$ cat config.mk
export PLATFORM = asap7
export DESIGN_NAME = wb_arbiter
export DESIGN_NICKNAME = d
export VERILOG_FILES = /design/src/rtl/wb_arbiter.sv
export SDC_FILE = /design/constraint.sdc
export NUM_CORES = 1
export LEC_CHECK = 0
export ABC_AREA = 0
export BUFFER_PORTS_ARGS = -buffer_cell BUFx4_ASAP7_75t_R
export CORE_MARGIN = 1
export CORE_UTILIZATION = 36
export CORNER = TC
export CTS_CLUSTER_DIAMETER = 10
export DETAILED_ROUTE_END_ITERATION = 10
export MAX_ROUTING_LAYER = M5
export PLACE_DENSITY = 0.67
export RECOVER_POWER = 25
export SYNTH_ARGS = -nofsm -noshare
export SYNTH_HDL_FRONTEND = slang
export SYNTH_SLANG_ARGS = --single-unit
$ cat constraint.sdc
# times in ps, capacitances in fF
create_clock -name clk -period 390 [get_ports clk]
set_clock_uncertainty 20 [all_clocks]
set_input_delay 58.5 -clock clk [delete_from_list [all_inputs] [get_ports clk]]
set_output_delay 58.5 -clock clk [all_outputs]
set_load 2 [all_outputs]
$ cat src/rtl/wb_arbiter.sv
// wb_arbiter: writeback arbiter feeding the register-file write port.
// ALU results always win the write slot; load returns bypass when the path
// is clear and otherwise queue in a DEPTH-entry FIFO. Queued loads whose
// destination is overwritten by a later ALU write are squashed (marked dead)
// and discarded silently when they reach the head.
//
// Optional feature macro: WB_R0_ZERO_EN (register 0 hardwired to zero).
//
// Ports:
//   clk, reset(async, active-low), enable (global run)
//   alu_valid/alu_rd/alu_data       ALU result, no backpressure
//   mem_valid/mem_ready/mem_rd/mem_data  load return handshake
//   RegW/RD/WriteData               registered register-file write
//   pending                         registered live-destination scoreboard
//   fifo_count                      registered FIFO occupancy
module wb_arbiter #(
  parameter int unsigned DEPTH  = 4,
  parameter int unsigned DATA_W = 16,
  parameter int unsigned REG_AW = 4
) (
  input  logic                     clk,
  input  logic                     reset,
  input  logic                     enable,
  input  logic                     alu_valid,
  input  logic [REG_AW-1:0]        alu_rd,
  input  logic [DATA_W-1:0]        alu_data,
  input  logic                     mem_valid,
  output logic                     mem_ready,
  input  logic [REG_AW-1:0]        mem_rd,
  input  logic [DATA_W-1:0]        mem_data,
  output logic                     RegW,
  output logic [REG_AW-1:0]        RD,
  output logic [DATA_W-1:0]        WriteData,
  output logic [(1<<REG_AW)-1:0]   pending,
  output logic [$clog2(DEPTH):0]   fifo_count
);

  localparam int unsigned PTR_W = $clog2(DEPTH);
  localparam int unsigned CNT_W = PTR_W + 1;
  localparam int unsigned NREG  = 1 << REG_AW;

  // FIFO storage
  logic [DEPTH-1:0]  live_q;
  logic [REG_AW-1:0] rd_q   [DEPTH];
  logic [DATA_W-1:0] data_q [DEPTH];
  logic [PTR_W-1:0]  head_q, tail_q;

  // Next-state
  logic [DEPTH-1:0]  live_n;
  logic [REG_AW-1:0] rd_n   [DEPTH];
  logic [DATA_W-1:0] data_n [DEPTH];
  logic [PTR_W-1:0]  head_n, tail_n;
  logic [CNT_W-1:0]  count_n;
  logic [NREG-1:0]   pending_n;
  logic              regw_n;
  logic [REG_AW-1:0] rd_out_n;
  logic [DATA_W-1:0] wd_n;

  logic accept, fifo_empty, pop, bypass, enq, squash;
  logic alu_wr, mem_keep;

  // r0 filtering: an ALU write to r0 neither writes nor squashes, and a
  // load to r0 is accepted but goes nowhere.
`ifdef WB_R0_ZERO_EN
  assign alu_wr   = alu_valid & (alu_rd != '0);
  assign mem_keep = (mem_rd != '0);
`else
  assign alu_wr   = alu_valid;
  assign mem_keep = 1'b1;
`endif

  // Ready uses the registered count only, so a full FIFO never accepts
  // on the cycle it drains.
  assign mem_ready  = reset & enable & (fifo_count < CNT_W'(DEPTH));
  assign accept     = mem_valid & mem_ready;
  assign fifo_empty = (fifo_count == '0);
  assign pop        = enable & ~alu_valid & ~fifo_empty;
  assign bypass     = enable & ~alu_valid & fifo_empty & accept;
  assign enq        = accept & ~bypass & mem_keep;
  assign squash     = enable & alu_wr;

  // Next-state for FIFO, scoreboard and write port
  always_comb begin
    live_n   = live_q;
    rd_n     = rd_q;
    data_n   = data_q;
    head_n   = head_q;
    tail_n   = tail_q;
    regw_n   = 1'b0;
    rd_out_n = RD;
    wd_n     = WriteData;

    for (int i = 0; i < DEPTH; i++) begin
      if (squash && (rd_q[i] == alu_rd)) live_n[i] = 1'b0;
    end

    if (pop) begin
      live_n[head_q] = 1'b0;
      head_n         = head_q + PTR_W'(1);
    end

    // A load arriving with a same-rd ALU write is older, so it lands dead.
    if (enq) begin
      live_n[tail_q] = ~(squash && (mem_rd == alu_rd));
      rd_n[tail_q]   = mem_rd;
      data_n[tail_q] = mem_data;
      tail_n         = tail_q + PTR_W'(1);
    end

    count_n = fifo_count + CNT_W'(enq) - CNT_W'(pop);

    if (enable) begin
      if (alu_valid) begin
        regw_n = alu_wr;
        if (alu_wr) begin
          rd_out_n = alu_rd;
          wd_n     = alu_data;
        end
      end else if (pop) begin
        regw_n = live_q[head_q];
        if (live_q[head_q]) begin
          rd_out_n = rd_q[head_q];
          wd_n     = data_q[head_q];
        end
      end else if (bypass) begin
        regw_n = mem_keep;
        if (mem_keep) begin
          rd_out_n = mem_rd;
          wd_n     = mem_data;
        end
      end
    end

    pending_n = '0;
    for (int i = 0; i < DEPTH; i++) begin
      if (live_n[i]) pending_n[rd_n[i]] = 1'b1;
    end
`ifdef WB_R0_ZERO_EN
    pending_n[0] = 1'b0;
`endif
  end

  // State registers
  always_ff @(posedge clk or negedge reset) begin
    if (!reset) begin
      live_q     <= '0;
      head_q     <= '0;
      tail_q     <= '0;
      fifo_count <= '0;
      pending    <= '0;
      RegW       <= 1'b0;
      RD         <= '0;
      WriteData  <= '0;
      for (int i = 0; i < DEPTH; i++) begin
        rd_q[i]   <= '0;
        data_q[i] <= '0;
      end
    end else if (enable) begin
      live_q     <= live_n;
      head_q     <= head_n;
      tail_q     <= tail_n;
      fifo_count <= count_n;
      pending    <= pending_n;
      RegW       <= regw_n;
      RD         <= rd_out_n;
      WriteData  <= wd_n;
      for (int i = 0; i < DEPTH; i++) begin
        rd_q[i]   <= rd_n[i];
        data_q[i] <= data_n[i];
      end
    end else begin
      RegW <= 1'b0;
    end
  end

endmodule

==> results of run 1 <==
==> kinds of logic after synthesis <==
family	count (synthesis)	synth area share
compound gates	255	0.252
simple gates	236	0.191
buf+inv	162	0.0861
flops	128	0.434
xor+xnor	24	0.0344
fa+ha+maj	1	0.00183
other cells	1	0.000391
==> placed cells by master (no fill, tap or decap), types with 12 or more instances in the layout <==
cell and instances:
INVx1 94, AO32x1 33, OA21x2 51, NOR2x1 53
TIEHIx1 128, DFFASRHQNx1 128, XOR2x2 12, BUFx10 20
AND3x1 39, XNOR2x2 12, BUFx2 32, BUFx3 32
NAND2x1 73, OR3x1 22, AO21x1 91, OA31x2 16
AND2x2 27, OA211x2 50, BUFx4 86
==> worst paths after layout <==
check / cells past startpoint / endpoint / slack [ps] / from
worst max register to register: 7 / pending[13] / 13 / fifo_count[2]
worst max-delay path: 7 / pending[13] / 13 / fifo_count[2]
max in group asynchronous: 3 / pending[8] / 57 / reset
worst min register to register: 2 / data_q[1] / 49 / data_q[1]
min in group asynchronous: 2 / rd_q[7] / 22 / reset
worst min-delay path: 3 / data_q[43] / 4 / mem_data[11]
==> metal layers <==
| metal | GRT usage | vias to the layer above | wire (µm) |
|---|---|---|---|
| M7 | - | - | 0 |
| M6 | - | 0 | 0 |
| M5 | 0.0231 | 0 | 81 |
| M4 | 0.0214 | 76 | 260 |
| M3 | 0.160 | 552 | 1270 |
| M2 | 0.206 | 4713 | 1060 |
| M1 | - | 3099 | - |
==> worst min-delay path: stages <==
cell	delay, ps
BUFx2	15
BUFx4	27
AO21x1	21
==> power breakdown <==
part	total [mW]	switching [mW]	leakage, nW	internal, mW
clock network	0.408	0.164	7.30	0.243
registers	0.791	0.136	22.8	0.655
logic	1.07	0.520	64.0	0.555
==> area by class of cell <==
class | instances | area, µm² | share of cell area
multi-input cells | 516 | 53.6 | 0.396
flip-flops and latches | 128 | 48.5 | 0.359
repair buffers | 149 | 14.1 | 0.104
tie cells | 128 | 5.60 | 0.0414
inverters | 103 | 4.64 | 0.0343
clock buffers | 25 | 4.55 | 0.0336
well taps | 128 | 3.73 | 0.0276
clock inverters | 6 | 0.554 | 0.00410
==> repair_timing <==
item / 4_1_cts / 5_1_grt
hold buffers: 18 / 9
hold endpoints to repair: 51 / 20
setup buffers: 0 / 0
==> registers in the layout, summed over array words and instances (netlist names) <==
| name | count |
|---|---|
| live_q | 4 |
| tail_q | 2 |
| fifo_count | 3 |
| pending | 16 |
| data_q | 64 |
| head_q | 2 |
| RegW | 1 |
| WriteData | 16 |
| RD | 4 |
| rd_q | 16 |
==> stage by stage <==
stage	power, mW	setup WS (ps)	instances
4_1_cts	2.27	18.4	1174
3_5_place_dp	1.86	15.0	1125
5_1_grt	2.35	4.79	1183
2_1_floorplan	1.64	16.0	934
6_report	2.27	13.1	1183
3_3_place_gp	1.85	16.9	1125
==> results.md, run 1 <==
- Hold Path Class: in -> reg
- Drt first pass iters: 4
- Final hold violation count: 0
- Post-synth ARST share: 1.00
- Element type at the critical path end: flop
- Chip height: 19.6 µm
- DP HPWL: 1860 µm
- Nets@finish: 1,089
- Synth unique cells: 34
- Die Area: 385 µm²
- Post-Syn Area per Cell: 0.138 µm²
- Max frequency: 2650 MHz
- CP cell instances: AND4x2 > OA211x2 > OR4x1 > NAND2x2 > AND3x1 > AO32x1 > OA31x2
- Final WL: 2670 µm
- Ys flop type: DFFASRHQNx1
- IO buf count: 85
- Via count: 8,440
- Failing checks: max-slew violations
- Global route overflow: 0
- Row cnt: 64
- Cell count after synthesis: 807
- Final worst path period share: 0.966
- Finish-stage setup viols: 0
- Top delay family on crit path: simple AND/OR/NAND/NOR gates
- Share of cells above drive strength 1: 0.346
- Synth top cells by count: DFFASRHQNx1 (128), INVx1 (94), AO21x1 (91)
- Synth area leader: DFFASRHQNx1
- Setup TNS: 0 ps
- Warnings, synthesis: 1
- Slew @ Worst Pin: 433 ps
- Req. time, crit path: 435 ps
- Slew headroom: -0.354
- Max Buffers Root-to-Sink: 2
- Mapped Area: 112 µm²
- # Max-Cap Violations: 0
- Largest net degree at the start of global routing: 84
- Clock sinks: 128
- ANT cells: 0
- Sequential area share after synthesis: 0.434
- Vias in the first global route: 7,272
- Core Region: 303 µm²
- CTS tree: built
- Cts repair resizes: 0
- Starting DRT DRC Count: 251
- Power per cell area: 16,800 nW/µm²
- RSZ-0062 raised after global routing: false
- Gpl congestion: 0.630
- DRC Markers: 0
- CP max-delay cell: DFFASRHQNx1
- Io pins: 86
- Critical path buffers and inverters: 0
- Total Routing Usage GR: 0.109
- First-pass GRT wire length: 4050 µm
- Clk root buf: BUFx4
- Slowest cell delay on critical path: 76 ps
- Critical path arrival: 422 ps
- Layout area overhead: 21.0%
- Clock latency on the worst-skew pair: 85 ps
- Crit path kind: reg -> reg
- Slew Viols, Final: 84
- Count leader, synth: DFFASRHQNx1
- DR WL/cell: 2.25 µm
- Startpoint types: flop
- H-tree depth: 4
- Post-route cell area: 135 µm²
- Status: finished with violations
- Fin crit period: 377 ps
- Die width: 19.6 µm
- Initial Util: 0.368
- Post-synth top area share: 0.434
- VDD IR-drop max: 4.00 mV
- Max FO, Critical Path: 11
- Yosys reg bits: 128
- Final core utilization: 0.446
- Cell leakage power: 94.1 nW
- Clock-pin slew on the worst setup and hold paths: 14 ps
- Clock buffer count from CTS: 17
- Vias/cell: 7.13
- Fillers: 1,524
- Detail Route Antenna Nets: 0
- Ranking of synthesized cells by area: DFFASRHQNx1 (43%), AO21x1 (7.1%), NAND2x1 (5.7%)
- Fin Hold WS: 4.21 ps
- Placed Instance Area: 128 µm²
No activity file was read; power rests on OpenSTA's default activity.
==> run 2, diff against run 1 <==
Settings changed: CAP_MARGIN set to 20.
Clock period 390 ps to 460 ps, I/O delays scaled along.
==> run 2 against run 1 <==
Effect of this change: the run still ends with max-slew violations unresolved; final cell count fell by 1.9%; via count fell by 1.9%; sequential power fell by 15%; first-iteration DRC count rose by 6.8%; power fell by 15%; largest cell class unchanged; wire length fell by 1.6%; clock power fell by 12%.
==> results.md, run 2 (synthesized netlist as in run 1, its figures left out) <==
- CTS tree: built
- VDD IR-drop max: 3.37 mV
- Max frequency: 2480 MHz
- Max reg flops: 64
- DRC Markers: 0
- Final hold violation count: 0
- Critical path buffers and inverters: 0
- Startpoint types: flop
- RSZ-0062 raised after global routing: false
- Power per cell area: 14,400 nW/µm²
- Register area: 48.5 µm²
- Die width: 19.6 µm
- Core Region: 303 µm²
- Final core utilization: 0.441
- Nets@finish: 1,065
- Clock-pin slew on the worst setup and hold paths: 15 ps
- Via count: 8,283
- Cts repair resizes: 0
- Final WL: 2620 µm
- IO buf count: 85
- First-pass GRT wire length: 4030 µm
- Hold Path Class: in -> reg
- Crit path kind: reg -> reg
- Setup TNS: 0 ps
- Total power: 1.92 mW
- Clock latency on the worst-skew pair: 84 ps
- Finish-stage setup viols: 0
- Req. time, crit path: 504 ps
- Clk root buf: BUFx4
- Global route overflow: 0
- Total Routing Usage GR: 0.109
- Share of cells above drive strength 1: 0.331
- Gpl congestion: 0.638
- Io pins: 86
- ANT cells: 0
- Cell leakage power: 91.3 nW
- Non-Filler Instances: 1,160
- Detail Route Antenna Nets: 0
- # Max-Cap Violations: 0
- DP HPWL: 1820 µm
- Slew @ Worst Pin: 321 ps
- Slew Viols, Final: 16
- Failing checks: max-slew violations
- Highest-count cells in the layout ignoring fill and taps: DFFASRHQNx1 (128), TIEHIx1 (128), INVx1 (94), AO21x1 (91), BUFx4 (86)
- Max FO, Critical Path: 13
- Clock sinks: 128
- DR WL/cell: 2.26 µm
- Largest net degree at the start of global routing: 95
- Element type at the critical path end: flop
- Critical path arrival: 447 ps
- Slowest cell delay on critical path: 77 ps
- CP cell instances: AND4x2 > OA211x2 > OR4x1 > AOI221x1 > AND2x2 > AO32x1 > OA31x2
- H-tree depth: 4
- Vias/cell: 7.14
- Slew headroom: -0.00435
- Layout area overhead: 19.7%
- Fin crit period: 403 ps
- Chip height: 19.6 µm
- Vias in the first global route: 7,385
- Fillers: 1,546
- Status: finished with violations
- CP max-delay cell: DFFASRHQNx1
- Initial Util: 0.368
- Clock buffer count from CTS: 17
- Final worst path period share: 0.876
- Cell Count Post-Placement: 1,110
- Die Area: 385 µm²
- Row cnt: 64
- Drt first pass iters: 4
- Max Buffers Root-to-Sink: 2
- Top reg by flops: data_q
- Starting DRT DRC Count: 268
- Top delay family on crit path: compound AO/OA/AOI/OAI gates
- Area of the multi-input gates: 53.6 µm²
run 2: cell count changes in the layout (fill, tap and decap cells not counted), sizes merged:
cell	delta
BUF	-25
CKINVDC	+2
run 2: through the flow:
step	hold slack (ps)	area, µm²	worst slack (ps)
2_1_floorplan	27.8	117	75.5
3_3_place_gp	49.5	127	44.7
3_5_place_dp	49.4	127	41.2
4_1_cts	5.43	134	62.3
5_1_grt	1.90	134	43.5
6_report	8.20	134	57.1
run 2: layer usage:
| metal | vias up | routed length, µm | global-route usage |
|---|---|---|---|
| M7 | - | 0 | - |
| M6 | 0 | 0 | - |
| M5 | 0 | 85 | 0.0233 |
| M4 | 86 | 270 | 0.0204 |
| M3 | 546 | 1250 | 0.164 |
| M2 | 4599 | 1010 | 0.201 |
| M1 | 3052 | - | - |
run 2: where the power goes:
part | leakage, nW | total, mW | switching, mW | internal, mW
Combinational | 60.9 | 0.892 | 0.434 | 0.458
Clock | 7.73 | 0.360 | 0.146 | 0.214
Sequential | 22.8 | 0.669 | 0.114 | 0.555
Total | 91.3 | 1.92 | 0.695 | 1.23
run 2: repair_timing:
item,in CTS,in global routing
hold buffers,17,0
setup buffers,0,0
endpoints found under the hold margin,50,0
run 2: area by class of cell:
cell class / instances / share of cell area
clock inverters: 8 / 0.00883
well taps: 128 / 0.0279
inverters: 103 / 0.0347
clock buffers: 24 / 0.0345
multi-input cells: 516 / 0.401
repair buffers: 125 / 0.0889
tie cells: 128 / 0.0419
flip-flops and latches: 128 / 0.363
run 2: path summary, 6_finish.rpt:
path	startpoint	to	slack, ps	cells past startpoint
max	fifo_count[2]	pending[12]	57	7
min reg2reg	data_q[3]	data_q[3]	50	2
min in group asynchronous	reset	pending[5]	24	3
min	mem_rd[0]	rd_q[0]	8	2
max in group asynchronous	reset	WriteData[3]	68	5
max reg2reg	fifo_count[2]	pending[12]	57	7
==> run 3, diff against run 2 <==
Settings changed: CORE_MARGIN 1 to unset, CTS_BUF_LIST set to BUFx8_ASAP7_75t_R.
==> run 3 against run 2 <==
Effect of this change: the flow still finishes with violations (max-slew violations); combinational power is essentially flat; critical path depth is the same; count of clock-buffer cells in the layout shrank 5; critical path type unchanged; via count grew 0.33%; global-route usage shrank 0.078 points.
==> results.md, run 3 (synthesized netlist as in run 1, its figures left out) <==
- PnR worst setup slack: 45.0 ps
- Share of cells above drive strength 1: 0.318
- Detail Route Antenna Nets: 0
- Row cnt: 64
- Placed Instance Area: 127 µm²
- Initial Util: 0.368
- Req. time, crit path: 484 ps
- Finish-stage setup viols: 0
- Clock latency on the worst-skew pair: 64 ps
- Cts repair resizes: 0
- Logic pwr share: 0.481
- Final WL: 2610 µm
- Io pins: 86
- Critical path arrival: 439 ps
- Startpoint types: flop
- Layout area overhead: 17.6%
- DP HPWL: 1820 µm
- Post-CTS Repair Setup Buffers: 0
- Clock sinks: 128
- Vias in the first global route: 7,288
- IO buf count: 85
- Top reg by flops: data_q
- Slew @ Worst Pin: 552 ps
- Final hold violation count: 0
- Largest net degree at the start of global routing: 95
- Clock-pin slew on the worst setup and hold paths: 17 ps
- First-pass GRT wire length: 4000 µm
- Element type at the critical path end: flop
- Cell leakage power: 88.0 nW
- VDD IR-drop max: 3.17 mV
- Failing checks: max-slew violations
- Core Region: 303 µm²
- Total Routing Usage GR: 0.108
- CTS tree: built
- Crit path kind: reg -> reg
- Slew headroom: -0.726
- H-tree depth: 4
- CTS Hold Bufs: 0
- Gpl congestion: 0.638
- Max frequency: 2410 MHz
- Max FO, Critical Path: 13
- Max reg flops: 64
- Drt first pass iters: 4
- Highest-count cells in the layout ignoring fill and taps: DFFASRHQNx1 (128), TIEHIx1 (128), INVx1 (95), AO21x1 (91), BUFx4 (85)
- Max Buffers Root-to-Sink: 2
- RSZ-0062 raised after global routing: false
- Die width: 19.6 µm
- Fillers: 1,547
- Starting DRT DRC Count: 313
- Final worst path period share: 0.902
- Hold Path Class: in -> reg
- Die Area: 385 µm²
- Post-route cell area: 131 µm²
- DR WL/cell: 2.28 µm
- Sequential share of power: 0.361
- Via count: 8,310
- Total power: 1.85 mW
- Chip height: 19.6 µm
- Clock share of power: 0.158
- Setup TNS: 0 ps
- Switch share: 0.372
- Fin crit period: 415 ps
- Global route overflow: 0
- Vias/cell: 7.28
- ANT cells: 0
- Power per cell area: 14,100 nW/µm²
- Nets@finish: 1,047
- Switching pwr: 0.688 mW
- # Max-Cap Violations: 0
- Clock buffer count from CTS: 17
- Slew Viols, Final: 95
- Clk root buf: BUFx8
- Status: finished with violations
- Setup WS pre-CTS: 41.2 ps
- Int Power: 1.16 mW
- DRC Markers: 0
[run 3: power by group through the flow]
stage	combinational (mW)	clock, mW	sequential (mW)
global route	0.933	0.306	0.678
global placement	0.880	0	0.675
finish	0.889	0.292	0.669
detailed placement	0.885	0	0.676
CTS	0.888	0.295	0.668
floorplan	0.733	0	0.661
[run 3: final timing paths]
| path | start | cells after the start | slack [ps] | endpoint |
|---|---|---|---|---|
| min in group asynchronous | reset | 2 | 28 | pending[5] |
| worst max register to register | fifo_count[2] | 7 | 45 | pending[12] |
| worst min-delay path | mem_data[3] | 2 | 15 | data_q[35] |
| worst min register to register | data_q[9] | 2 | 50 | data_q[9] |
| max in group asynchronous | reset | 3 | 87 | WriteData[6] |
| worst max-delay path | fifo_count[2] | 7 | 45 | pending[12] |
[run 3: per-stage QoR]
| stage | std cells | util | hold slack, ps |
|---|---|---|---|
| finish | 1142 | 0.433 | 15.4 |
| detailed placement | 1110 | 0.418 | 49.4 |
| global placement | 1110 | 0.418 | 49.5 |
| floorplan | 934 | - | 27.8 |
| CTS | 1142 | 0.434 | 13.1 |
| global route | 1142 | 0.433 | 11.7 |
[run 3: layer usage]
metal / global-route usage / routed length, µm / vias to the layer above
M1: - / - / 3016
M2: 0.200 / 993 / 4578
M3: 0.161 / 1240 / 633
M4: 0.0215 / 286 / 83
M5: 0.0245 / 89 / 0
M6: - / 0 / 0
M7: - / 0 / -
[run 3: area by class of cell]
class                      count  area [µm²]  share of cell area
clock buffer                  19        3.32              0.0253
clock inverter                13        1.46              0.0111
inverter                     103        4.64              0.0353
multi-input combinational    516        53.5               0.408
sequential                   128        48.5               0.369
tap                          128        3.73              0.0284
tie                          128        5.60              0.0426
timing repair buffer         107        10.6              0.0805
[run 3: worst max-delay path, stage by stage, from the launching register on]
cell	delay [ps]
DFFASRHQNx1	77
AND4x1	42
OA211x2	71
OR4x1	52
AOI221x1	41
AND2x2	34
AO32x1	27
OA31x2	27
